===== config.mk =====
export PLATFORM = ihp-sg13g2
export DESIGN_NAME = sdf_stage_ctrl
export DESIGN_NICKNAME = d
export VERILOG_FILES = /design/src/rtl/ntt_ctrl_pkg.sv /design/src/rtl/valid_delay_line.sv /design/src/rtl/sdf_stage_ctrl.sv
export SDC_FILE = /design/constraint.sdc
export NUM_CORES = 1
export LEC_CHECK = 0
export ABC_AREA = 1
export BUFFER_PORTS_ARGS = -buffer_cell sg13g2_buf_2
export CAP_MARGIN = 20
export CELL_PAD_IN_SITES_DETAIL_PLACEMENT = 1
export CELL_PAD_IN_SITES_GLOBAL_PLACEMENT = 1
export CORE_AREA = 18 18 81 84
export DETAILED_ROUTE_END_ITERATION = 12
export DIE_AREA = 0 0 99 102
export PLACE_DENSITY = 0.74
export RECOVER_POWER = 25
export SLEW_MARGIN = 40
export SYNTH_ARGS = -nofsm -noshare
export SYNTH_HDL_FRONTEND = slang
export SYNTH_SLANG_ARGS = --single-unit

===== constraint.sdc =====
create_clock -name clk -period 1.7 [get_ports clk]
set_input_delay 0.17 -clock clk [delete_from_list [all_inputs] [get_ports clk]]
set_output_delay 0.17 -clock clk [all_outputs]
set_load 0.005 [all_outputs]

===== src/rtl/ntt_ctrl_pkg.sv =====
// Shared definitions for the SDF NTT stage controller: FSM state type,
// mux select encodings and the twiddle stride helper.
package ntt_ctrl_pkg;

  typedef enum logic [1:0] {
    IDLE  = 2'd0,
    RUN   = 2'd1,
    FLUSH = 2'd2
  } ctrl_state_t;

  // Input mux: fresh sample or butterfly difference fed back into the FIFO
  localparam logic SEL_IN_SAMPLE = 1'b0;
  localparam logic SEL_IN_DIFF   = 1'b1;

  // Output mux: delayed FIFO word or butterfly sum
  localparam logic SEL_OUT_FIFO  = 1'b0;
  localparam logic SEL_OUT_SUM   = 1'b1;

  // Twiddle address step between consecutive phase-0 samples
  function automatic int tw_stride(input int n, input int d);
    return n / (2 * d);
  endfunction

endpackage


===== src/rtl/valid_delay_line.sv =====
// Fixed-latency 1-bit delay line used to align valid/done flags with the
// Montgomery multiplier output. Synchronous active-high reset clears all taps.
module valid_delay_line #(
  parameter int LAT = 1
) (
  input  logic clk,
  input  logic rst,
  input  logic din,
  output logic dout
);

  logic [LAT-1:0] taps_reg;

  // Shift the flag one tap per cycle; tap LAT-1 is the aligned output
  always_ff @(posedge clk) begin
    if (rst) begin
      taps_reg <= '0;
    end else begin
      taps_reg[0] <= din;
      for (int i = 1; i < LAT; i++) begin
        taps_reg[i] <= taps_reg[i-1];
      end
    end
  end

  assign dout = taps_reg[LAT-1];

endmodule


===== src/rtl/sdf_stage_ctrl.sv =====
// Control sequencer for one radix-2 SDF NTT stage. Tracks the sample position
// inside the transform frame and derives FIFO push/pop, mux selects and the
// twiddle ROM address from it, plus stream handshake, flush/drain sequencing
// and output-valid alignment to the multiplier latency.
// Optional macro NTT_CTRL_PERF_EN adds saturating perf_samples/perf_stalls.
module sdf_stage_ctrl
  import ntt_ctrl_pkg::*;
#(
  parameter int N        = 8,
  parameter int D        = 4,
  parameter int TW_DEPTH = 8,
  parameter int MUL_LAT  = 1
) (
  input  logic                        clk,
  input  logic                        rst,
  input  logic                        in_valid,
  output logic                        in_ready,
  input  logic                        flush_req,
  output logic                        push,
  output logic                        pop,
  output logic                        sel_in,
  output logic                        sel_out,
  output logic [$clog2(TW_DEPTH)-1:0] tw_addr,
  output logic                        out_valid,
  output logic                        frame_done,
  output logic                        busy
`ifdef NTT_CTRL_PERF_EN
  ,
  output logic [31:0]                 perf_samples,
  output logic [31:0]                 perf_stalls
`endif
);

  localparam int KW     = $clog2(N);
  localparam int DW     = $clog2(D);
  localparam int AW     = $clog2(TW_DEPTH);
  localparam int FW     = $clog2(D + 1);
  localparam int STRIDE = tw_stride(N, D);

  ctrl_state_t   state_reg;
  logic [KW-1:0] k_reg;
  logic          primed_reg;
  logic          flush_pend_reg;
  logic [FW-1:0] fill_reg;

  logic          phase;
  logic [KW-1:0] j_idx;
  logic          aligned;
  logic          last_drain;
  logic          align_stop;
  logic          adv;
  logic          done_raw;

  // Position decode: phase bit, offset within the half-block, 2D alignment
  assign phase      = k_reg[DW];
  assign j_idx      = k_reg & KW'(D - 1);
  assign aligned    = (k_reg & KW'(2 * D - 1)) == '0;
  assign last_drain = (j_idx == KW'(D - 1));

  // A pending (or same-cycle) flush at the 2D boundary stops intake that cycle
  assign align_stop = (state_reg == RUN) && (flush_pend_reg || flush_req) && aligned;
  assign in_ready   = (state_reg != FLUSH) && !align_stop;
  assign adv        = (in_valid && in_ready) || (state_reg == FLUSH);

  assign push     = adv;
  assign pop      = adv && (primed_reg || phase);
  assign sel_in   = phase ? SEL_IN_DIFF : SEL_IN_SAMPLE;
  assign sel_out  = phase ? SEL_OUT_SUM : SEL_OUT_FIFO;
  assign tw_addr  = phase ? '0 : AW'(j_idx) * AW'(STRIDE);
  assign done_raw = (state_reg == FLUSH) && last_drain;
  assign busy     = (state_reg != IDLE) || (fill_reg != '0);

  // Position counter and stage FSM
  always_ff @(posedge clk) begin
    if (rst) begin
      state_reg      <= IDLE;
      k_reg          <= '0;
      primed_reg     <= 1'b0;
      flush_pend_reg <= 1'b0;
    end else begin
      if (adv) begin
        k_reg <= k_reg + 1'b1;
      end
      case (state_reg)
        IDLE: begin
          if (adv && phase) begin
            primed_reg <= 1'b1;
            state_reg  <= RUN;
          end
        end
        RUN: begin
          if (flush_req) begin
            flush_pend_reg <= 1'b1;
          end
          if (align_stop) begin
            state_reg <= FLUSH;
          end
        end
        FLUSH: begin
          if (last_drain) begin
            k_reg          <= '0;
            primed_reg     <= 1'b0;
            flush_pend_reg <= 1'b0;
            state_reg      <= IDLE;
          end
        end
        default: state_reg <= IDLE;
      endcase
    end
  end

  // FIFO occupancy for busy; drain-cycle writes are filler, so the delay
  // line is treated as empty once the final difference has left it
  always_ff @(posedge clk) begin
    if (rst || done_raw) begin
      fill_reg <= '0;
    end else if (push && !pop && (fill_reg != FW'(D))) begin
      fill_reg <= fill_reg + 1'b1;
    end
  end

  valid_delay_line #(.LAT(MUL_LAT)) u_valid_dly (
    .clk  (clk),
    .rst  (rst),
    .din  (pop),
    .dout (out_valid)
  );

  valid_delay_line #(.LAT(MUL_LAT)) u_done_dly (
    .clk  (clk),
    .rst  (rst),
    .din  (done_raw),
    .dout (frame_done)
  );

`ifdef NTT_CTRL_PERF_EN
  logic [31:0] perf_samples_reg;
  logic [31:0] perf_stalls_reg;

  // Saturating activity counters: delivered results and starved RUN cycles
  always_ff @(posedge clk) begin
    if (rst) begin
      perf_samples_reg <= '0;
      perf_stalls_reg  <= '0;
    end else begin
      if (out_valid && (perf_samples_reg != '1)) begin
        perf_samples_reg <= perf_samples_reg + 1'b1;
      end
      if ((state_reg == RUN) && !in_valid && (perf_stalls_reg != '1)) begin
        perf_stalls_reg <= perf_stalls_reg + 1'b1;
      end
    end
  end

  assign perf_samples = perf_samples_reg;
  assign perf_stalls  = perf_stalls_reg;
`endif

endmodule


==> results.sh, run 1 <==
export IMPL_wl_metal4_um=59
export IMPL_cp_required_ns=1.53
export IMPL_ys_top_cells_by_area="dfrbpq_1, nor2_1, inv_1"
export IMPL_max_slew_margin_pct=92.7
export IMPL_setup_slack_ns=0.544
export IMPL_yosysTopAreaCell="dfrbpq_1"
export IMPL_p_per_area_nw_per_um2=384
export IMPL_holdBufCountCts=0
export IMPL_end_kind="primary output"
export IMPL_coreArea_um2=4010
export IMPL_grt_max_degree=9
export IMPL_rsz0062_at_grt="no"
export IMPL_drv_fanout=0
export IMPL_slowest_delay_ns=0.25
export IMPL_ys_types=23
export IMPL_cp_top_family="simple AND/OR/NAND/NOR gates"
export IMPL_area_delta_synth_final_pct=16.9
export IMPL_fin_crit_sh_pct=68.0
export IMPL_hpwl_um=1690
export IMPL_setup_worst_path_start_class="flip-flop"
export IMPL_hold_viol=0
export IMPL_cp_arrival_ns=0.99
export IMPL_clock_root_buffer="buf_2"
export IMPL_synth_seq_cells=12
export IMPL_setup_violations=0
export IMPL_totalNegativeSetupSlack_ns=0
export IMPL_num_rows=17
export IMPL_tap_cells=0
export IMPL_clock_sinks=12
export IMPL_dr_wl_metal3_um=827
export IMPL_drc=0
export IMPL_p_leak_nw=155
export IMPL_drt_total_wl_um=2060
export IMPL_ios=15
export IMPL_grt_usage_pct=3.42
export IMPL_cts_tree="built"
export IMPL_final_layout_size_suffix_gt1_share_pct=18.2
export IMPL_cts_buffers=3
export IMPL_yosysSeqAreaShare_pct=49.3
export IMPL_globalRouteOverflowTotal=0
export IMPL_nFillCells=312
export IMPL_tightest_slew_ns=0.183
export IMPL_post_place_ws_ns=0.716
export IMPL_path_clk_slew_ns=0.07
export IMPL_netlist_instances=85
export IMPL_clock_skew_ns=0.00160
export IMPL_final_cell_mix="nor2_1, inv_1, buf_2, dfrbpq_1, tiehi"
export IMPL_drt_metal2_wl_um=1170
export IMPL_ir_drop_mv=1.98
export IMPL_ant_nets=0
export IMPL_crit_slowest_cell="dfrbpq_1"
export IMPL_crit_type="reg -> out"
export IMPL_cts_repair_resized=0
export IMPL_layout_commonest_cell="nor2_1"
export IMPL_status="finished, final reports clean"
export IMPL_drtIter0Drc=20
export IMPL_r2r_slack_ns=0.69
export IMPL_cts_path_max_buffers=2
export IMPL_n_antenna_cell=0
export IMPL_ys_warn_count=1
export IMPL_fmax_mhz=865
export IMPL_hold_class="in -> reg"
export IMPL_netlist_area_um2=1190
export IMPL_die_area_um2=10100
export IMPL_drv_cap=0
export IMPL_antenna_found_initial=0
export IMPL_fp_dieW_um=99
export IMPL_first_global_vias=602
export IMPL_dr_pass1_iters=6
export IMPL_nets=116
export IMPL_crit_fanout=8
export IMPL_post_cts_setup_buffers=0
export IMPL_gp_congestion=0.488
export IMPL_die_h_um=102
export IMPL_io_buffers=13
export IMPL_routedWlPerCell_um=18.7
export IMPL_avgSynthCellArea_um2=14.0
export IMPL_synth_top_area_share_pct=49.3
export IMPL_path_buf_inv=1
export IMPL_crit_chain="nor3_2 -> nand2_2 -> a21oi_2 -> nor2_1 -> buf_2"
export IMPL_vias=574
export IMPL_grt_pass1_wl_um=3690
export IMPL_clkLatencyLatePin_ns=0.16
export IMPL_initial_core_util_pct=29.7
export IMPL_htree_num_levels=1
export IMPL_via_per_inst=5.22
export IMPL_drv_slew=0
export IMPL_post_route_min_period_ns=1.16
## through the flow
step / cells / util, % / hold slack (ns) / power, W / area, um2
final: 110 / 34.8 / 0.177 / 0.000535 / 1390
after global routing: 110 / 34.8 / 0.170 / 0.000561 / 1390
after CTS: 110 / 35.0 / 0.175 / 0.000540 / 1400
after detailed placement: 107 / 34.3 / 0.292 / 0.000451 / 1380
after global placement: 107 / 34.3 / 0.294 / 0.000450 / 1380
after floorplan: 96 / - / 0.223 / 0.000433 / 1270
## synth_stat cells
library cell,instances
o21ai_1,3
xnor2_1,2
dfrbpq_1,12
nor2_1,15
nand2_2,2
nor2_2,1
nand2b_1,1
nand2_1,6
inv_1,13
tiehi,1
inv_2,2
tielo,1
inv_4,1
a22oi_1,1
nand3_1,2
a21oi_1,6
nor2b_1,5
nand4_1,1
buf_1,2
a21oi_2,1
nor3_2,1
nor3_1,5
nor2b_2,1
## power breakdown
group | switching [W] | internal, W
Sequential | 0.00000605 | 0.000390
Clock | 0.0000556 | 0.0000354
Combinational | 0.0000269 | 0.0000205
Total | 0.0000886 | 0.000446
## path summary, 6_finish.rpt
| check | cells after the start | endpoint | startpoint |
|---|---|---|---|
| max reg2reg | 7 | fill_reg[1]$_SDFFE_PP0P_ | k_reg[2]$_SDFF_PP0_ |
| min reg2reg | 2 | primed_reg$_SDFFE_PP0P_ | primed_reg$_SDFFE_PP0P_ |
| max | 5 | pop | k_reg[2]$_SDFF_PP0_ |
| min | 2 | state_reg[0]$_SDFFE_PP0P_ | rst |
## kinds of logic (layout without fill, tap and decap cells)
group                  Yosys count  count (layout)  synth area share (%)
XOR/XNOR                         2               2                  2.44
AO/OA/AOI/OAI                   11              11                  8.98
AND/OR/NAND/NOR                 40              40                  28.8
other                            2              13                  1.22
buffers and inverters           18              32                  9.28
flip-flops                      12              12                  49.3
## layer usage
metal / track usage (%) / share of wire [%] / vias to the layer above
Metal4: 0.0940 / 2.9 / 0
Metal1: - / - / 307
Metal2: 9.59 / 57 / 257
Metal5: 0 / 0 / -
Metal3: 4.53 / 40 / 10
## layout make-up
class / count / area (um2) / area share, %
sequential: 12 / 588 / 42.2
multi-input combinational: 53 / 479 / 34.4
timing repair buffer: 13 / 111 / 7.94
inverter: 16 / 94.3 / 6.77
tie: 13 / 94.3 / 6.77
clock buffer: 3 / 27.2 / 1.95
No activity file was read; power rests on OpenSTA's default activity.
==> run 2, diff against run 1 <==
==> constraint.sdc (replaced) <==
create_clock -name clk -period 1.2 [get_ports clk]
set_input_delay 0.12 -clock clk [delete_from_list [all_inputs] [get_ports clk]]
set_output_delay 0.12 -clock clk [all_outputs]
set_load 0.005 [all_outputs]
==> run 2 against run 1 <==
Effect of this change:
- sequential power grew 42%
- routed wire length is 5.8% higher
- clock power grew 48%
- via count fell by 1.0%
- global-route usage is essentially flat
- hold slack got worse by 0.066 ns
- cell count up 3.6%
- power is 43% higher
- non-clock buffer count is 4 higher
- core utilization increased by 0.77 points
- critical path type is now reg -> reg
==> results.sh, run 2 (synthesis gave the netlist of run 1 again) <==
export IMPL_clkPwrFrac_pct=17.7
export IMPL_totalNegativeSetupSlack_ns=0
export IMPL_multi_input_area_um2=479
export IMPL_crit_fanout=8
export IMPL_clock_sinks=12
export IMPL_drv_fanout=0
export IMPL_holdBufCountCts=0
export IMPL_post_route_min_period_ns=1.09
export IMPL_first_global_vias=621
export IMPL_p_int_w=0.000634
export IMPL_min_delay_start="rst"
export IMPL_final_layout_size_suffix_gt1_share_pct=18.4
export IMPL_seq_area_um2=588
export IMPL_final_cell_mix="nor2_1, inv_1, buf_2, dfrbpq_1, tiehi"
export IMPL_gp_congestion=0.491
export IMPL_dr_pass1_iters=4
export IMPL_finalPower_w=0.000767
export IMPL_routedWlPerCell_um=19.1
export IMPL_setup_worst_path_start_class="flip-flop"
export IMPL_clock_root_buffer="buf_2"
export IMPL_ios=15
export IMPL_cp_arrival_ns=1.15
export IMPL_p_switching_w=0.000133
export IMPL_p_per_area_nw_per_um2=538
export IMPL_fmax_mhz=920
export IMPL_nFillCells=321
export IMPL_htree_num_levels=1
export IMPL_initial_core_util_pct=29.7
export IMPL_fp_dieW_um=99
export IMPL_fin_crit_sh_pct=90.6
export IMPL_swShare_pct=17.3
export IMPL_status="finished, final reports clean"
export IMPL_area_delta_synth_final_pct=19.5
export IMPL_grtUsagemetal4_pct=0
export IMPL_grt_usage_pct=3.38
export IMPL_setup_slack_ns=0.113
export IMPL_rsz0062_at_grt="no"
export IMPL_num_rows=17
export IMPL_ir_drop_mv=2.67
export IMPL_tightest_slew_ns=0.160
export IMPL_nets=120
export IMPL_path_clk_slew_ns=0.07
export IMPL_cts_buffers=3
export IMPL_die_h_um=102
export IMPL_hold_viol=0
export IMPL_setup_violations=0
export IMPL_gr_usage_metal3_pct=4.46
export IMPL_busiest_layer="Metal2"
export IMPL_end_kind="flip-flop"
export IMPL_worstReg2RegStart="k_reg[2]$_SDFF_PP0_"
export IMPL_crit_type="reg -> reg"
export IMPL_hold_class="in -> reg"
export IMPL_seqPwrFrac_pct=73.1
export IMPL_coreArea_um2=4010
export IMPL_ant_nets=0
export IMPL_grt_pass1_wl_um=3710
export IMPL_grtUsagemetal2_pct=9.59
export IMPL_clock_skew_ns=0.00691
export IMPL_die_area_um2=10100
export IMPL_hpwl_um=1740
export IMPL_cp_required_ns=1.26
export IMPL_p_comb_share_pct=9.2
export IMPL_crit_start="k_reg[2]$_SDFF_PP0_"
export IMPL_drc=0
export IMPL_antenna_found_initial=0
export IMPL_p_leak_nw=151
export IMPL_grt_max_degree=9
export IMPL_max_slew_margin_pct=93.6
export IMPL_drtIter0Drc=22
export IMPL_via_per_inst=4.98
export IMPL_cts_path_max_buffers=2
export IMPL_drv_slew=0
export IMPL_drv_cap=0
export IMPL_tap_cells=0
export IMPL_io_buffers=13
export IMPL_vias=568
export IMPL_clkLatencyLatePin_ns=0.17
export IMPL_drt_total_wl_um=2180
export IMPL_globalRouteOverflowTotal=0
export IMPL_cts_tree="built"
export IMPL_n_antenna_cell=0
export IMPL_layout_commonest_cell="nor2_1"
export IMPL_post_place_ws_ns=0.190
[run 2: cell types whose count changed in the layout (fill, tap and decap cells not counted), sizes merged]
cell | previous run | this run
buf | 16 | 20
[run 2: layer usage]
layer | vias to the layer above | wire length (um) | share of wire [%]
Metal1 | 316 | - | -
Metal2 | 248 | 1310 | 60
Metal3 | 4 | 833 | 38
Metal4 | 0 | 34 | 1.6
Metal5 | - | 0 | 0
[run 2: power by group through the flow]
stage                     clock network [W]  registers, W   logic, W
final                              0.000135      0.000561  0.0000707
after detailed placement                  0      0.000572  0.0000675
after floorplan                           0      0.000570  0.0000435
after global routing               0.000161      0.000560  0.0000801
after CTS                          0.000143      0.000560  0.0000678
after global placement                    0      0.000572  0.0000668
[run 2: what timing repair did]
item / CTS / global route
gates resized for setup: 0 / 0
endpoints found under the setup margin: 0 / 2
setup buffers: 0 / 4
[run 2: critical path, cell delays in order (launching register included)]
cell	delay (ns)
dfrbpq_1	0.26
nor3_2	0.15
nand2_2	0.10
a21oi_2	0.14
buf_2	0.12
buf_1	0.07
nor3_1	0.04
nor2_1	0.07
nor2b_1	0.04
[run 2: final cells by class]
type                       instances  area share, %
sequential                        12           41.3
multi-input combinational         53           33.6
timing repair buffer              17           9.94
inverter                          16           6.62
tie                               13           6.62
clock buffer                       3           1.91
[run 2: worst paths after layout]
kind,endpoint,slack [ns],depth (start not counted)
setup / recovery,fill_reg[1]$_SDFFE_PP0P_,0.11,8
setup reg to reg,fill_reg[1]$_SDFFE_PP0P_,0.11,8
hold reg to reg,primed_reg$_SDFFE_PP0P_,0.31,2
hold / removal,state_reg[1]$_SDFFE_PP0P_,0.11,2
[run 2: through the flow]
stage	area (um2)	instances	hold slack [ns]	utilization [%]
final	1420	114	0.111	35.5
after global placement	1380	107	0.293	34.3
after global routing	1420	114	0.0949	35.5
after CTS	1400	110	0.105	35.0
after detailed placement	1380	107	0.293	34.3
after floorplan	1270	96	0.173	-
==> run 3, diff against run 2 <==
--- a/config.mk
+++ b/config.mk
@@ -13,7 +13,7 @@
 export CORE_AREA = 18 18 81 84
 export DETAILED_ROUTE_END_ITERATION = 12
 export DIE_AREA = 0 0 99 102
-export PLACE_DENSITY = 0.74
+export PLACE_DENSITY_LB_ADDON = 0.1
 export RECOVER_POWER = 25
 export SLEW_MARGIN = 40
 export SYNTH_ARGS = -nofsm -noshare
==> run 3 against run 2 <==
Effect of this change:
- routed wire length shrank 0.87%
- critical path depth shrank 3
- fmax grew 1.5%
- hold slack gained 0.030 ns
- critical endpoint is now pop
- largest cell class unchanged
==> results.sh, run 3 (synthesis gave the netlist of run 1 again) <==
export IMPL_status="finished, final reports clean"
export IMPL_setup_worst_path_start_class="flip-flop"
export IMPL_crit_fanout=8
export IMPL_end_kind="primary output"
export IMPL_grt_max_degree=9
export IMPL_clkLatencyLatePin_ns=0.17
export IMPL_die_h_um=102
export IMPL_swShare_pct=16.6
export IMPL_tightest_slew_ns=0.166
export IMPL_fin_crit_sh_pct=89.3
export IMPL_fmax_mhz=933
export IMPL_fin_cells=113
export IMPL_clock_skew_ns=0.00576
export IMPL_layout_commonest_cell="nor2_1"
export IMPL_p_per_area_nw_per_um2=536
export IMPL_io_buffers=13
export IMPL_die_area_um2=10100
export IMPL_cts_buffers=3
export IMPL_holdBufCountCts=0
export IMPL_drtIter0Drc=29
export IMPL_clock_root_buffer="buf_2"
export IMPL_wl_metal4_um=9
export IMPL_path_clk_slew_ns=0.07
export IMPL_vias=526
export IMPL_drc=0
export IMPL_area_delta_synth_final_pct=19.0
export IMPL_worst_r2r_path_depth=8
export IMPL_path_buf_inv=1
export IMPL_fin_hold_ws_ns=0.141
export IMPL_cts_path_max_buffers=2
export IMPL_hold_class="in -> reg"
export IMPL_ant_nets=0
export IMPL_nFillCells=318
export IMPL_cts_repair_resized=0
export IMPL_hpwl_um=1820
export IMPL_slowest_delay_ns=0.25
export IMPL_max_slew_margin_pct=93.4
export IMPL_htree_num_levels=1
export IMPL_cp_required_ns=1.08
export IMPL_dpl_cell_area_um2=1380
export IMPL_cts_tree="built"
export IMPL_tap_cells=0
export IMPL_p_switching_w=0.000126
export IMPL_seqPwrFrac_pct=73.8
export IMPL_crit_type="reg -> out"
export IMPL_path_depth=5
export IMPL_num_rows=17
export IMPL_via_per_inst=4.65
export IMPL_p_comb_share_pct=9.2
export IMPL_drv_fanout=0
export IMPL_post_route_min_period_ns=1.07
export IMPL_fin_area_um2=1420
export IMPL_p_leak_nw=151
export IMPL_min_path_cells=2
export IMPL_routedWlPerCell_um=19.1
export IMPL_dp_cells=107
export IMPL_dr_wl_metal3_um=854
export IMPL_final_util_pct=35.4
export IMPL_fp_dieW_um=99
export IMPL_nets=119
export IMPL_cp_arrival_ns=0.95
export IMPL_dr_pass1_iters=4
export IMPL_totalNegativeSetupSlack_ns=0
export IMPL_clkPwrFrac_pct=17.0
export IMPL_grt_usage_pct=3.34
export IMPL_initial_core_util_pct=29.7
export IMPL_ios=15
export IMPL_hold_viol=0
export IMPL_crit_chain="nor3_2 -> nand2_2 -> a21oi_2 -> nor2_1 -> buf_2"
export IMPL_grt_pass1_wl_um=3630
export IMPL_n_antenna_cell=0
export IMPL_gp_congestion=0.470
export IMPL_drv_slew=0
export IMPL_drv_cap=0
export IMPL_drt_total_wl_um=2160
export IMPL_coreArea_um2=4010
export IMPL_clock_sinks=12
export IMPL_first_global_vias=565
export IMPL_drt_metal2_wl_um=1290
export IMPL_setup_violations=0
export IMPL_crit_slowest_cell="dfrbpq_1"
export IMPL_final_layout_size_suffix_gt1_share_pct=19.5
export IMPL_ir_drop_mv=1.77
export IMPL_antenna_found_initial=0
export IMPL_p_int_w=0.000634
export IMPL_final_cell_mix="nor2_1, inv_1, buf_2, dfrbpq_1, tiehi"
export IMPL_globalRouteOverflowTotal=0
export IMPL_cp_top_family="simple AND/OR/NAND/NOR gates"
[run 3: cell count changes in the layout (fill, tap and decap cells not counted), sizes merged]
cell  change
buf       -1
[run 3: cell type report]
| cell class | count | area, um2 | area share [%] |
|---|---|---|---|
| clock buffer | 3 | 27.2 | 1.92 |
| inverter | 16 | 96.2 | 6.78 |
| multi-input combinational | 53 | 479 | 33.8 |
| sequential | 12 | 588 | 41.4 |
| tie | 13 | 94.3 | 6.65 |
| timing repair buffer | 16 | 134 | 9.46 |
[run 3: through the flow]
step / power (W) / setup slack [ns]
2_1_floorplan: 0.000613 / 0.339
3_3_place_gp: 0.000640 / 0.260
3_5_place_dp: 0.000641 / 0.187
4_1_cts: 0.000767 / 0.0633
5_1_grt: 0.000799 / -0.00193
6_report: 0.000760 / 0.129
[run 3: layer usage]
layer,up-vias,global-route usage (%),part of all wire [%]
Metal5,-,0,0
Metal4,0,0,0.42
Metal3,2,4.61,40
Metal2,211,9.21,60
Metal1,313,-,-
[run 3: worst paths after layout]
check | start | to | slack [ns]
min | rst | state_reg[1]$_SDFFE_PP0P_ | 0.14
max reg2reg | k_reg[2]$_SDFF_PP0_ | fill_reg[2]$_SDFFE_PP0P_ | 0.13
min reg2reg | primed_reg$_SDFFE_PP0P_ | primed_reg$_SDFFE_PP0P_ | 0.31
max | k_reg[2]$_SDFF_PP0_ | pop | 0.13
[run 3: timing repair]
item,CTS,global route
setup buffers,0,3
endpoints found under the setup margin,0,2
endpoints found under the hold margin,0,0
[run 3: worst reg2reg max path: stages, from the launching register on]
cell	delay, ns
dfrbpq_1	0.25
nor3_2	0.14
nand2_2	0.10
a21oi_2	0.14
buf_2	0.11
nor2b_2	0.04
nor2b_1	0.06
nor2_1	0.04
nor2b_1	0.06
[run 3: power groups by stage]
stage | Clock, W | Sequential [W] | Combinational (W)
6_report | 0.000129 | 0.000561 | 0.0000699
5_1_grt | 0.000157 | 0.000560 | 0.0000812
4_1_cts | 0.000138 | 0.000560 | 0.0000692
3_5_place_dp | 0 | 0.000572 | 0.0000689
3_3_place_gp | 0 | 0.000572 | 0.0000680
2_1_floorplan | 0 | 0.000570 | 0.0000435
